===== config.mk =====
export PLATFORM = asap7
export DESIGN_NAME = regfile_wb_arbiter
export DESIGN_NICKNAME = d
export VERILOG_FILES = /design/src/rtl/regfile_wb_arbiter_pkg.sv /design/src/rtl/regfile_wb_arbiter_arb.sv /design/src/rtl/regfile_wb_arbiter.sv
export SDC_FILE = /design/constraint.sdc
export NUM_CORES = 1
export LEC_CHECK = 0
export BUFFER_PORTS_ARGS = -buffer_cell BUFx2_ASAP7_75t_R
export CAP_MARGIN = 10
export CELL_PAD_IN_SITES_DETAIL_PLACEMENT = 0
export CELL_PAD_IN_SITES_GLOBAL_PLACEMENT = 1
export CORE_UTILIZATION = 36
export CORNER = TC
export CTS_CLUSTER_SIZE = 28
export DETAILED_ROUTE_END_ITERATION = 6
export HOLD_SLACK_MARGIN = 15.0
export PLACE_DENSITY_LB_ADDON = 0.1
export SETUP_SLACK_MARGIN = 15.0
export SKIP_LAST_GASP = 1
export SLEW_MARGIN = 20
export SYNTH_ARGS = -nofsm -noshare
export SYNTH_HDL_FRONTEND = slang
export SYNTH_SLANG_ARGS = --single-unit

===== constraint.sdc =====
# times in ps, capacitances in fF
create_clock -name clock -period 275 [get_ports clock]
set_clock_uncertainty 10 [all_clocks]
set_input_delay 13.75 -clock clock [delete_from_list [all_inputs] [get_ports clock]]
set_output_delay 13.75 -clock clock [all_outputs]
set_load 0.5 [all_outputs]

===== src/rtl/regfile_wb_arbiter_pkg.sv =====
// regfile_wb_arbiter_pkg: register-file writeback constants shared with the RISC-V core headers
package regfile_wb_arbiter_pkg;
    localparam int XLEN = 32;
    localparam int REG_ADDR_W = 5;
    localparam logic WB_REQ_ALU = 1'b0;
    localparam logic WB_REQ_LSU = 1'b1;
    typedef logic [REG_ADDR_W-1:0] reg_addr_t;
endpackage


===== src/rtl/regfile_wb_arbiter_arb.sv =====
// wb_rr_arbiter: 2-way writeback grant logic and last_grant register.
// WB_ARB_RR_EN selects round-robin; otherwise the ALU has fixed priority.
module wb_rr_arbiter
    import regfile_wb_arbiter_pkg::*;
(
    input  logic clock,
    input  logic reset,
    input  logic hold,
    input  logic alu_valid,
    input  logic lsu_valid,
    output logic alu_grant,
    output logic lsu_grant,
    output logic last_grant
);
    logic open;
    assign open = !reset && !hold;
`ifdef WB_ARB_RR_EN
    assign alu_grant = open && alu_valid && (!lsu_valid || last_grant == WB_REQ_LSU);
    assign lsu_grant = open && lsu_valid && (!alu_valid || last_grant == WB_REQ_ALU);
`else
    assign alu_grant = open && alu_valid;
    assign lsu_grant = open && lsu_valid && !alu_valid;
`endif
    always_ff @(posedge clock or posedge reset)
        if (reset) last_grant <= WB_REQ_LSU;
        else if (alu_grant || lsu_grant) last_grant <= lsu_grant ? WB_REQ_LSU : WB_REQ_ALU;
endmodule


===== src/rtl/regfile_wb_arbiter.sv =====
// regfile_wb_arbiter: shares the register-file write port between ALU and LSU writeback.
// Optional round-robin arbitration via WB_ARB_RR_EN (fixed ALU priority otherwise).
module regfile_wb_arbiter
    import regfile_wb_arbiter_pkg::*;
#(
    parameter int XLEN  = regfile_wb_arbiter_pkg::XLEN,
    parameter int CNT_W = 16
) (
    input  logic             clock,
    input  logic             reset,
    input  logic             alu_valid,
    output logic             alu_ready,
    input  logic [4:0]       alu_rd,
    input  logic [XLEN-1:0]  alu_data,
    input  logic             lsu_valid,
    output logic             lsu_ready,
    input  logic [4:0]       lsu_rd,
    input  logic [XLEN-1:0]  lsu_data,
    input  logic             rf_hold,
    output logic             RegWrite,
    output logic [4:0]       Write_register,
    output logic [XLEN-1:0]  Write_data,
    output logic             last_grant,
    output logic [CNT_W-1:0] conflict_cnt
);
    logic xfer;
    reg_addr_t sel_rd;
    logic [XLEN-1:0] sel_data;
    wb_rr_arbiter u_arb (
        .clock      (clock),
        .reset      (reset),
        .hold       (rf_hold),
        .alu_valid  (alu_valid),
        .lsu_valid  (lsu_valid),
        .alu_grant  (alu_ready),
        .lsu_grant  (lsu_ready),
        .last_grant (last_grant)
    );
    always_comb begin
        xfer     = alu_ready || lsu_ready;
        sel_rd   = lsu_ready ? lsu_rd : alu_rd;
        sel_data = lsu_ready ? lsu_data : alu_data;
    end
    // x0 writes are accepted but never raise RegWrite
    always_ff @(posedge clock or posedge reset)
        if (reset) begin
            RegWrite       <= 1'b0;
            Write_register <= '0;
            Write_data     <= '0;
            conflict_cnt   <= '0;
        end else begin
            RegWrite <= xfer && sel_rd != '0;
            if (xfer) begin
                Write_register <= sel_rd;
                Write_data     <= sel_data;
            end
            if (alu_valid && lsu_valid && !rf_hold && conflict_cnt != '1)
                conflict_cnt <= conflict_cnt + 1'b1;
        end
endmodule


==> results of run 1 <==
[critical path, stage by stage (launching register included)]
cell and delay, ps:
DFFASRHQNx1 66, OR5x1 66, NOR2x2 25, AOI211x1 39, XNOR2x2 38
[synth_stat cells (all sizes together)]
library cell	n
AOI211	1
OR5	5
OAI21	3
INV	62
AO21	2
OA31	37
AOI22	2
TIEHI	1
NOR2	5
NAND2	38
OR4	10
XNOR2	6
OR3	7
AND2	76
NOR3	1
AOI21	4
OR2	1
DFFASRHQN	55
BUF	19
OA211	1
AND3	2
AND4	1
OA21	2
[area by class of cell]
type	instances	share of cell area, %
inverters	62	3.379
well taps	84	3.035
tie cells	55	2.981
flip-flops and latches	55	25.84
repair buffers	364	33.68
multi-input cells	205	29.99
clock buffers	7	1.102
[worst paths after layout]
path	from	endpoint	slack (ps)	depth (start not counted)
setup / recovery	conflict_cnt[11]	conflict_cnt[4]	14	4
hold / removal	alu_data[22]	Write_data[22]	16	5
setup reg to reg	conflict_cnt[11]	conflict_cnt[4]	14	4
hold reg to reg	conflict_cnt[10]	conflict_cnt[10]	55	1
max in group asynchronous	reset	u_arb.last_grant	169	6
min in group asynchronous	reset	conflict_cnt[14]	22	6
[layout by cell type (no fill, tap or decap), drive strengths merged, types with 3 or more instances in the layout]
master	count
AND2	76
AOI21	4
BUF	371
DFFASRHQN	55
INV	62
NAND2	38
NOR2	5
OA31	37
OAI21	3
OR3	7
OR4	11
OR5	5
TIEHI	55
XNOR2	6
[timing repair]
action / 4_1_cts / 5_1_grt
setup buffers: 4 / 2
gates cloned: 1 / 0
endpoints found under the setup margin: 9 / 8
endpoints found under the hold margin: 68 / 47
pin swaps: 5 / 8
hold buffers: 128 / 73
resized for setup: 1 / 0
[metal layers]
layer	GRT usage [%]	share of wire [%]	vias up	wire length [um]
M1	-	-	1836	-
M7	0	0	-	0
M2	16.38	38	2411	478
M6	0	0	0	0
M4	3.016	8.6	72	107
M5	3.166	5.4	0	67
M3	16.08	48	252	595
[state kept, by name, indices dropped and copies added (netlist names)]
name,count
u_arb.last_grant,1
conflict_cnt,16
RegWrite,1
Write_register,5
Write_data,32
[where the power goes]
part	switching (uW)	total, uW	internal, uW
registers	31.8	301	269
logic	133	344	211
clock network	72.3	133	60.6
[stage by stage]
step / TNS [ps] / utilization, % / std cells / setup slack, ps / hold WS [ps]
detailed placement: -0.4161 / 49.00 / 617 / -0.4161 / 34.51
finish: 0 / 61.30 / 832 / 13.51 / 16.03
global route: 0 / 61.30 / 832 / 7.138 / 15.03
floorplan: -73.24 / - / 395 / -18.62 / 21.50
global placement: 0 / 49.00 / 617 / 2.406 / 33.83
CTS: 0 / 57.12 / 757 / 15.34 / -16.60
[cell families after synthesis]
logic type,after synthesis
xor gates and xnor gates,6
other,1
buffers and inverters,81
DFF,55
and+or+nand+nor,146
AOI/OAI and AO/OA,52
==> qor.csv, run 1 <==
metric,value,unit
fillers,778,
synth-xor-area-share,2.048,%
htreeDepth,2,
grt_pass1_wl,1952,um
power_leakage,0.06193,uW
start_util,37.31,%
clockRootBuffer,BUFx4,
dpl.hpwl,834.3,um
cp-end-kind,flip-flop,
drv_slew,0,
grt_max_degree,40,
cp.required,308,ps
core-area,131.7,um^2
synth.top_cell.area_share,42.45,%
postLayoutCellArea,80.70,um^2
crit_type,flip-flop to flip-flop,
regArea,20.85,um^2
yosys_warnings,1,
avgSynthCellArea,0.1440,um^2
port_buffers,135,
die_y,13.68,um
p_total,777.7,uW
viasPerCell,5.494,
fp.dieW,13.68,um
ys_types,26,
syn_area,49.12,um^2
path_clk_slew,30,ps
clk_latency,61,ps
yosysSeqAreaShare,42.45,%
top_level_ports,136,
drtIter0Drc,80,
diodes,0,
crit_path_start_kind,flip-flop,
grt.overflow.total,0,
cts_tree,done,
cts_sinks,55,
rows,42,
setup_viol,0,
grt_usage,7.900,%
ir_worst_vdd,4.179,mV
cts_max_path_buffers,2,
post-route-period-util,95.09,%
area_growth,64.29,%
antenna_left,0,
yosys.area.top_type,DFFASRHQNx1,
layout.nets,827,
wl_per_cell,1.501,um
critPathMaxFanout,6,
cap_viol_max_count,0,
holdCritPathClass,input pin to flip-flop,
powerDensity,9637,nW/um^2
dieArea,187.1,um^2
cts_buffers,5,
synth_comb_area_leader,simple AND/OR/NAND/NOR gates,
status,completed,
synth_compound_area_share,20.09,%
synthAdderAreaFrac,0,%
cp_data_arrival_time,295,ps
wirelength,1249,um
multi_input_comb_area,24.20,um^2
hold_viol,0,
tightest_slew,97.13,ps
period_needed,261.5,ps
max_freq,3.824,GHz
ys_ff_latch,55,
synthesis.instances,341,
synth_simple_gate_area_share,26.77,%
drtPass1Iterations,2,
route.vias.total,4571,
relSlewSlack,69.65,%
grt_setup_unrepaired,true,
synth_area_leaders,"DFFASRHQNx1, OA31x2, AND2x2",
drc_errors,0,
grt_pass1_vias,4275,
place_area,64.52,um^2
routabilityCongestion,0.5352,
drive_above_1_share,66.04,%
Power figures use the tool's default switching activity.
==> run 2, diff against run 1 <==
- CELL_PAD_IN_SITES_DETAIL_PLACEMENT: 0 -> default
- CELL_PAD_IN_SITES_GLOBAL_PLACEMENT: 1 -> default
- CORE_UTILIZATION: 36 -> 47
- PLACE_DENSITY: default -> 0.79
- PLACE_DENSITY_LB_ADDON: 0.1 -> default
==> qor.csv, run 2 (synthesis gave the netlist of run 1 again) <==
metric,value,unit,change
status,completed,,
regArea,20.85,um^2,unchanged
cp-end-kind,flip-flop,,
r2r-start,conflict_cnt[1],,
switching_share,31.97,%,+1.5 points
m4_usage,3.234,%,+0.22 points
critPathMaxFanout,8,,+2
path_cells,OR4x1 > OR4x2 > BUFx3 > OR5x1 > OA21x2,,
multi_input_comb_area,24.17,um^2,-0.12%
start_util,48.43,%,+11 points
path_clk_slew,50,ps,+20 ps
rows,37,,-12%
path_buf_inv,1,,+1
diodes,0,,unchanged
wirelength,1515,um,+21%
reg.largest.list,"Write_data (32), conflict_cnt (16), Write_register (5)",,
relSlewSlack,63.79,%,-5.9 points
reg2reg_slack,4,ps,-9 ps
cp_data_arrival_time,322,ps,+28 ps
busiest_layer,M3,,
crit_type,flip-flop to flip-flop,,
viasPerCell,5.664,,+3.1%
core-area,101.4,um^2,-23%
dpl.hpwl,824.4,um,-1.2%
drv_slew,0,,unchanged
cts_buffers,5,,unchanged
powerDensity,9378,nW/um^2,-2.7%
wl_per_cell,1.760,um,+17%
top_register,Write_data,,
slowest_delay,71,ps,+4 ps
layout.nets,865,,+4.6%
min_to,conflict_cnt[10],,
grt_pass1_vias,4473,,+4.6%
p_seq_share,38.5,%,-0.2 points
drc_errors,0,,unchanged
die_y,12.22,um,-11%
fp.dieW,12.22,um,-11%
cap_viol_max_count,0,,unchanged
routabilityCongestion,0.5496,,+2.7%
fillers,391,,-50%
r2r-end,conflict_cnt[14],,
cts_sinks,55,,unchanged
power_leakage,0.06510,uW,+5.1%
hold_viol,0,,unchanged
dieArea,149.4,um^2,-20%
drive_above_1_share,68.11,%,+2.1 points
route.vias.total,4877,,+6.7%
tns,0,ps,unchanged
use_m2,19.81,%,+3.4 points
switchingPower,249.0,uW,+5.1%
clockRootBuffer,BUFx2,,
clk_latency,60,ps,about the same
clkPwrFrac,15.8,%,-1.3 points
fin_util,81.89,%,+21 points
ir_worst_vdd,5.322,mV,+27%
crit_path_start_kind,flip-flop,,
largest_reg_flops,32,,unchanged
htreeDepth,2,,unchanged
grt.overflow.total,0,,unchanged
grt_max_degree,40,,unchanged
antenna_left,0,,unchanged
crit_slowest_cell,DFFASRHQNx1,,
port_buffers,135,,unchanged
drtIter0Drc,56,,-30%
p_comb_share,45.7,%,+1.5 points
top_level_ports,136,,unchanged
most-common-layout-cells,"BUFx2, AND2x2, INVx1, DFFASRHQNx1, TIEHIx1",,
critPathTopFamily,simple AND/OR/NAND/NOR gates,,
cts_max_path_buffers,2,,unchanged
grt_setup_unrepaired,true,,
drtPass1Iterations,4,,+2
post-route-period-util,98.48,%,+3.4 points
final_common_cell,BUFx2,,
period_needed,270.8,ps,+9.334 ps
max_freq,3.692,GHz,-3.4%
setup_viol,0,,unchanged
worstRegToRegCells,5,,+1
grt_pass1_wl,2016,um,+3.3%
hold_start,rf_hold,,
tightest_slew,115.9,ps,+18.74 ps
grt_usage,10.36,%,+2.5 points
area_growth,69.07,%,
cts_tree,done,,
holdCritPathClass,input pin to flip-flop,,
p_int,529.8,uW,-2.0%
use_m3,22.68,%,+6.6 points
cp.required,327,ps,+18 ps
whs_path_depth,5,,unchanged
-- run 2: cell types whose count changed in the layout (fill, tap and decap cells not counted) --
cell / before / now
BUFx4: 5 / 0
OR4x1: 10 / 8
INVx3: 0 / 1
BUFx3: 24 / 27
BUFx6f: 4 / 2
OR4x2: 1 / 2
NOR2x1: 4 / 3
BUFx2: 336 / 379
NOR2x2: 1 / 2
-- run 2: timing repair --
action	CTS	global route
hold endpoints to repair	93	55
pin swaps	5	10
endpoints found under the setup margin	9	12
setup buffers	3	3
resized for setup	2	1
hold buffers	128	111
-- run 2: worst max path at each step --
stage / start / endpoint / slack, ps / cells after the start
after floorplan: conflict_cnt[1] / conflict_cnt[10] / -19 / 5
after global placement: conflict_cnt[3] / conflict_cnt[14] / -1 / 5
final: conflict_cnt[1] / conflict_cnt[14] / 4 / 5
after global routing: conflict_cnt[1] / conflict_cnt[14] / 0.8 / 5
after CTS: conflict_cnt[1] / conflict_cnt[14] / 4 / 5
after detailed placement: conflict_cnt[3] / conflict_cnt[14] / -4 / 5
-- run 2: per-stage QoR --
step                      instances  hold WS, ps  cell area, um^2  setup slack (ps)  total power, uW
final                           861        17.88            83.05             4.175            778.8
after global routing            861        17.34            83.05            0.7912            804.3
after CTS                       747       -22.89            74.68             3.569            737.9
after detailed placement        608        35.14            64.20            -4.213            578.5
after global placement          608        33.20            64.20            -1.247            574.5
after floorplan                 395        21.50            51.55            -18.62            459.4
-- run 2: layout make-up --
type	count	share of cell area, %
clock buffers	7	0.8954
multi-input cells	204	29.11
tie cells	55	2.897
well taps	74	2.598
inverters	62	3.283
flip-flops and latches	55	25.11
repair buffers	403	36.03
clock inverters	1	0.08778
-- run 2: layer usage --
metal | up-vias | wire length [um]
M7 | - | 0
M4 | 88 | 134
M5 | 0 | 91
M1 | 1910 | -
M2 | 2551 | 448
M6 | 0 | 0
M3 | 328 | 842
-- run 2: power groups by stage --
stage / Clock (uW) / Combinational, uW / Sequential (uW)
floorplan: 0 / 144 / 316
global placement: 0 / 269 / 306
detailed placement: 0 / 272 / 307
CTS: 123 / 316 / 299
global route: 129 / 373 / 302
finish: 123 / 356 / 300
-- run 2: tightest hold or removal path, stage by stage --
cell and delay [ps]:
BUFx2 13, BUFx2 22, OR4x2 27, OR5x1 24
AOI22x1 10
==> run 3, diff against run 2 <==
- CORE_UTILIZATION: 47 -> 46
- SYNTH_HIERARCHICAL: default -> 1
- SYNTH_MINIMUM_KEEP_SIZE: default -> 0
==> qor.csv, run 3 <==
metric,value,unit,change
synth_area_leaders,"DFFASRHQNx1, OA21x2, OR3x1",,
layout.nets,823,,-4.9%
cap_viol_max_count,0,,unchanged
wl_per_cell,1.754,um,-0.32%
cp_data_arrival_time,297,ps,-25 ps
path_clk_slew,51,ps,about the same
hold_start,alu_data[11],,
synth.top_cell.area_share,46.14,%,+3.7 points
r2r-end,conflict_cnt[14],,
power_leakage,0.05971,uW,-8.3%
tns,0,ps,unchanged
whs_path_depth,5,,unchanged
period_needed,264.1,ps,-6.702 ps
reg2reg_slack,11,ps,+7 ps
cp-end-kind,flip-flop,,
grt_pass1_wl,1953,um,-3.1%
rows,36,,-2.7%
worstRegToRegCells,4,,-1
postLayoutCellArea,77.01,um^2,-7.3%
crit_type,flip-flop to flip-flop,,
whs,17.66,ps,-0.2247 ps
synth_common_cells,"INVx1, DFFASRHQNx1, OR3x1",,
synth_ff_type,DFFASRHQNx1,,
ys_async_sr_fraction,100.0,%,unchanged
hold_viol,0,,unchanged
powerDensity,12280,nW/um^2,+31%
area_growth,70.44,%,
drtPass1Iterations,3,,-1
reg.largest.list,"Write_data (32), conflict_cnt (16), Write_register (5)",,
diodes,0,,unchanged
fp.dieW,11.91,um,-2.6%
p_total,945.9,uW,+21%
yosys_warnings,33,,+32
fin_util,80.18,%,-1.7 points
clockRootBuffer,BUFx2,,
grt_usage,10.59,%,+0.24 points
synth_most_common_cell,INVx1,,
final_common_cell,BUFx2,,
relSlewSlack,67.28,%,+3.5 points
drtIter0Drc,108,,+93%
syn_area,45.18,um^2,-8.0%
start_util,47.04,%,-1.4 points
place_area,61.12,um^2,-4.8%
setup_viol,0,,unchanged
most-common-layout-cells,"BUFx2, INVx1, DFFASRHQNx1, TIEHIx1, OR3x1",,
htreeDepth,2,,unchanged
drive_above_1_share,61.88,%,-6.2 points
routabilityCongestion,0.5655,,+2.9%
holdCritPathClass,input pin to flip-flop,,
wirelength,1433,um,-5.4%
cts_buffers,5,,unchanged
core-area,96.05,um^2,-5.3%
dpl.hpwl,834.6,um,+1.2%
ys_types,23,,-12%
cp.required,308,ps,-19 ps
port_buffers,135,,unchanged
tightest_slew,104.7,ps,-11.16 ps
status,completed,,
largest_reg_flops,32,,unchanged
dieArea,141.8,um^2,-5.1%
grt_setup_unrepaired,true,,
grt_max_degree,38,,-5.0%
ir_worst_vdd,4.344,mV,-18%
route.vias.total,4719,,-3.2%
cts_tree,done,,
avgSynthCellArea,0.1325,um^2,-8.0%
die_y,11.91,um,-2.6%
viasPerCell,5.776,,+2.0%
drv_slew,0,,unchanged
grt_pass1_vias,4405,,-1.5%
post-route-period-util,96.04,%,-2.4 points
grt.overflow.total,0,,unchanged
antenna_left,0,,unchanged
crit_path_start_kind,flip-flop,,
yosysSeqAreaShare,46.14,%,+3.7 points
clk_latency,60,ps,about the same
yosys.area.top_type,DFFASRHQNx1,,
drc_errors,0,,unchanged
ys_ff_latch,55,,unchanged
fillers,402,,+2.8%
synthesis.instances,341,,unchanged
cts_max_path_buffers,2,,unchanged
min_to,Write_data[11],,
r2r-start,conflict_cnt[4],,
max_freq,3.786,GHz,+2.5%
critPathMaxFanout,5,,-3
cts_sinks,55,,unchanged
top_level_ports,136,,unchanged
top_register,Write_data,,
-- run 3: changes by cell type after synthesis, moves of 4 or more --
cell     before  now
OR3x1         7   42
AND4x1        1    6
NOR2x1        5   40
XNOR2x1       3    7
OR5x1         5    1
AND5x1        0    5
AND2x2       76   38
NAND2x1      38    0
AND3x1        2    6
OA31x2       37    0
OR4x1        10    6
OA21x2        2   37
-- run 3: cell families after synthesis --
logic type / Yosys count / share of synthesized area, %
other: 2 / 0.1936
xor gates and xnor gates: 13 / 4.840
buffers and inverters: 81 / 9.261
AOI/OAI and AO/OA: 42 / 9.584
and+or+nand+nor: 148 / 29.98
DFF: 55 / 46.14
-- run 3: report_power, final --
group / switching [uW] / internal, uW
clock: 77.3 / 35.3
sequential: 43.2 / 301
combinational: 200 / 289
-- run 3: worst max path at each step --
stage	start	to	slack [ps]	cells after the start
after detailed placement	conflict_cnt[0]	conflict_cnt[3]	4	4
final	conflict_cnt[4]	conflict_cnt[14]	11	4
after CTS	conflict_cnt[4]	conflict_cnt[14]	12	4
after global routing	conflict_cnt[4]	conflict_cnt[14]	7	4
after floorplan	conflict_cnt[2]	conflict_cnt[7]	8	5
after global placement	conflict_cnt[0]	conflict_cnt[7]	9	4
-- run 3: layout make-up --
cell class | instances | area (um^2) | area share, %
repair buffers | 360 | 27.34 | 35.50
flip-flops and latches | 55 | 20.85 | 27.07
multi-input cells | 204 | 20.78 | 26.98
inverters | 63 | 2.814 | 3.654
tie cells | 55 | 2.406 | 3.124
well taps | 72 | 2.100 | 2.726
clock buffers | 6 | 0.5395 | 0.7005
clock inverters | 2 | 0.1895 | 0.2461
-- run 3: through the flow --
| stage | instances | setup slack [ps] |
|---|---|---|
| floorplan | 394 | 8.023 |
| global placement | 605 | 8.512 |
| detailed placement | 605 | 4.275 |
| CTS | 741 | 12.26 |
| global route | 817 | 7.079 |
| finish | 817 | 10.88 |
-- run 3: worst max-delay path, stage by stage (launching register included) --
cell	delay (ps)
DFFASRHQNx1	70
OR5x1	65
OR4x2	60
AND5x2	30
XNOR2x1	12
-- run 3: per-layer routing --
metal / routed length [um] / up-vias / track usage (%)
M1: - / 1822 / -
M2: 440 / 2443 / 21.61
M3: 768 / 378 / 23.82
M4: 142 / 76 / 3.036
M5: 81 / 0 / 2.845
M6: 0 / 0 / 0
M7: 0 / - / 0
-- run 3: repair_timing --
| item | in CTS | in global routing |
|---|---|---|
| endpoints found under the setup margin | 10 | 12 |
| endpoints found under the hold margin | 67 | 44 |
| resized for setup | 1 | 1 |
| hold buffers | 124 | 74 |
| setup buffers | 3 | 2 |
| pin swaps | 4 | 10 |
| cloned | 1 | 0 |
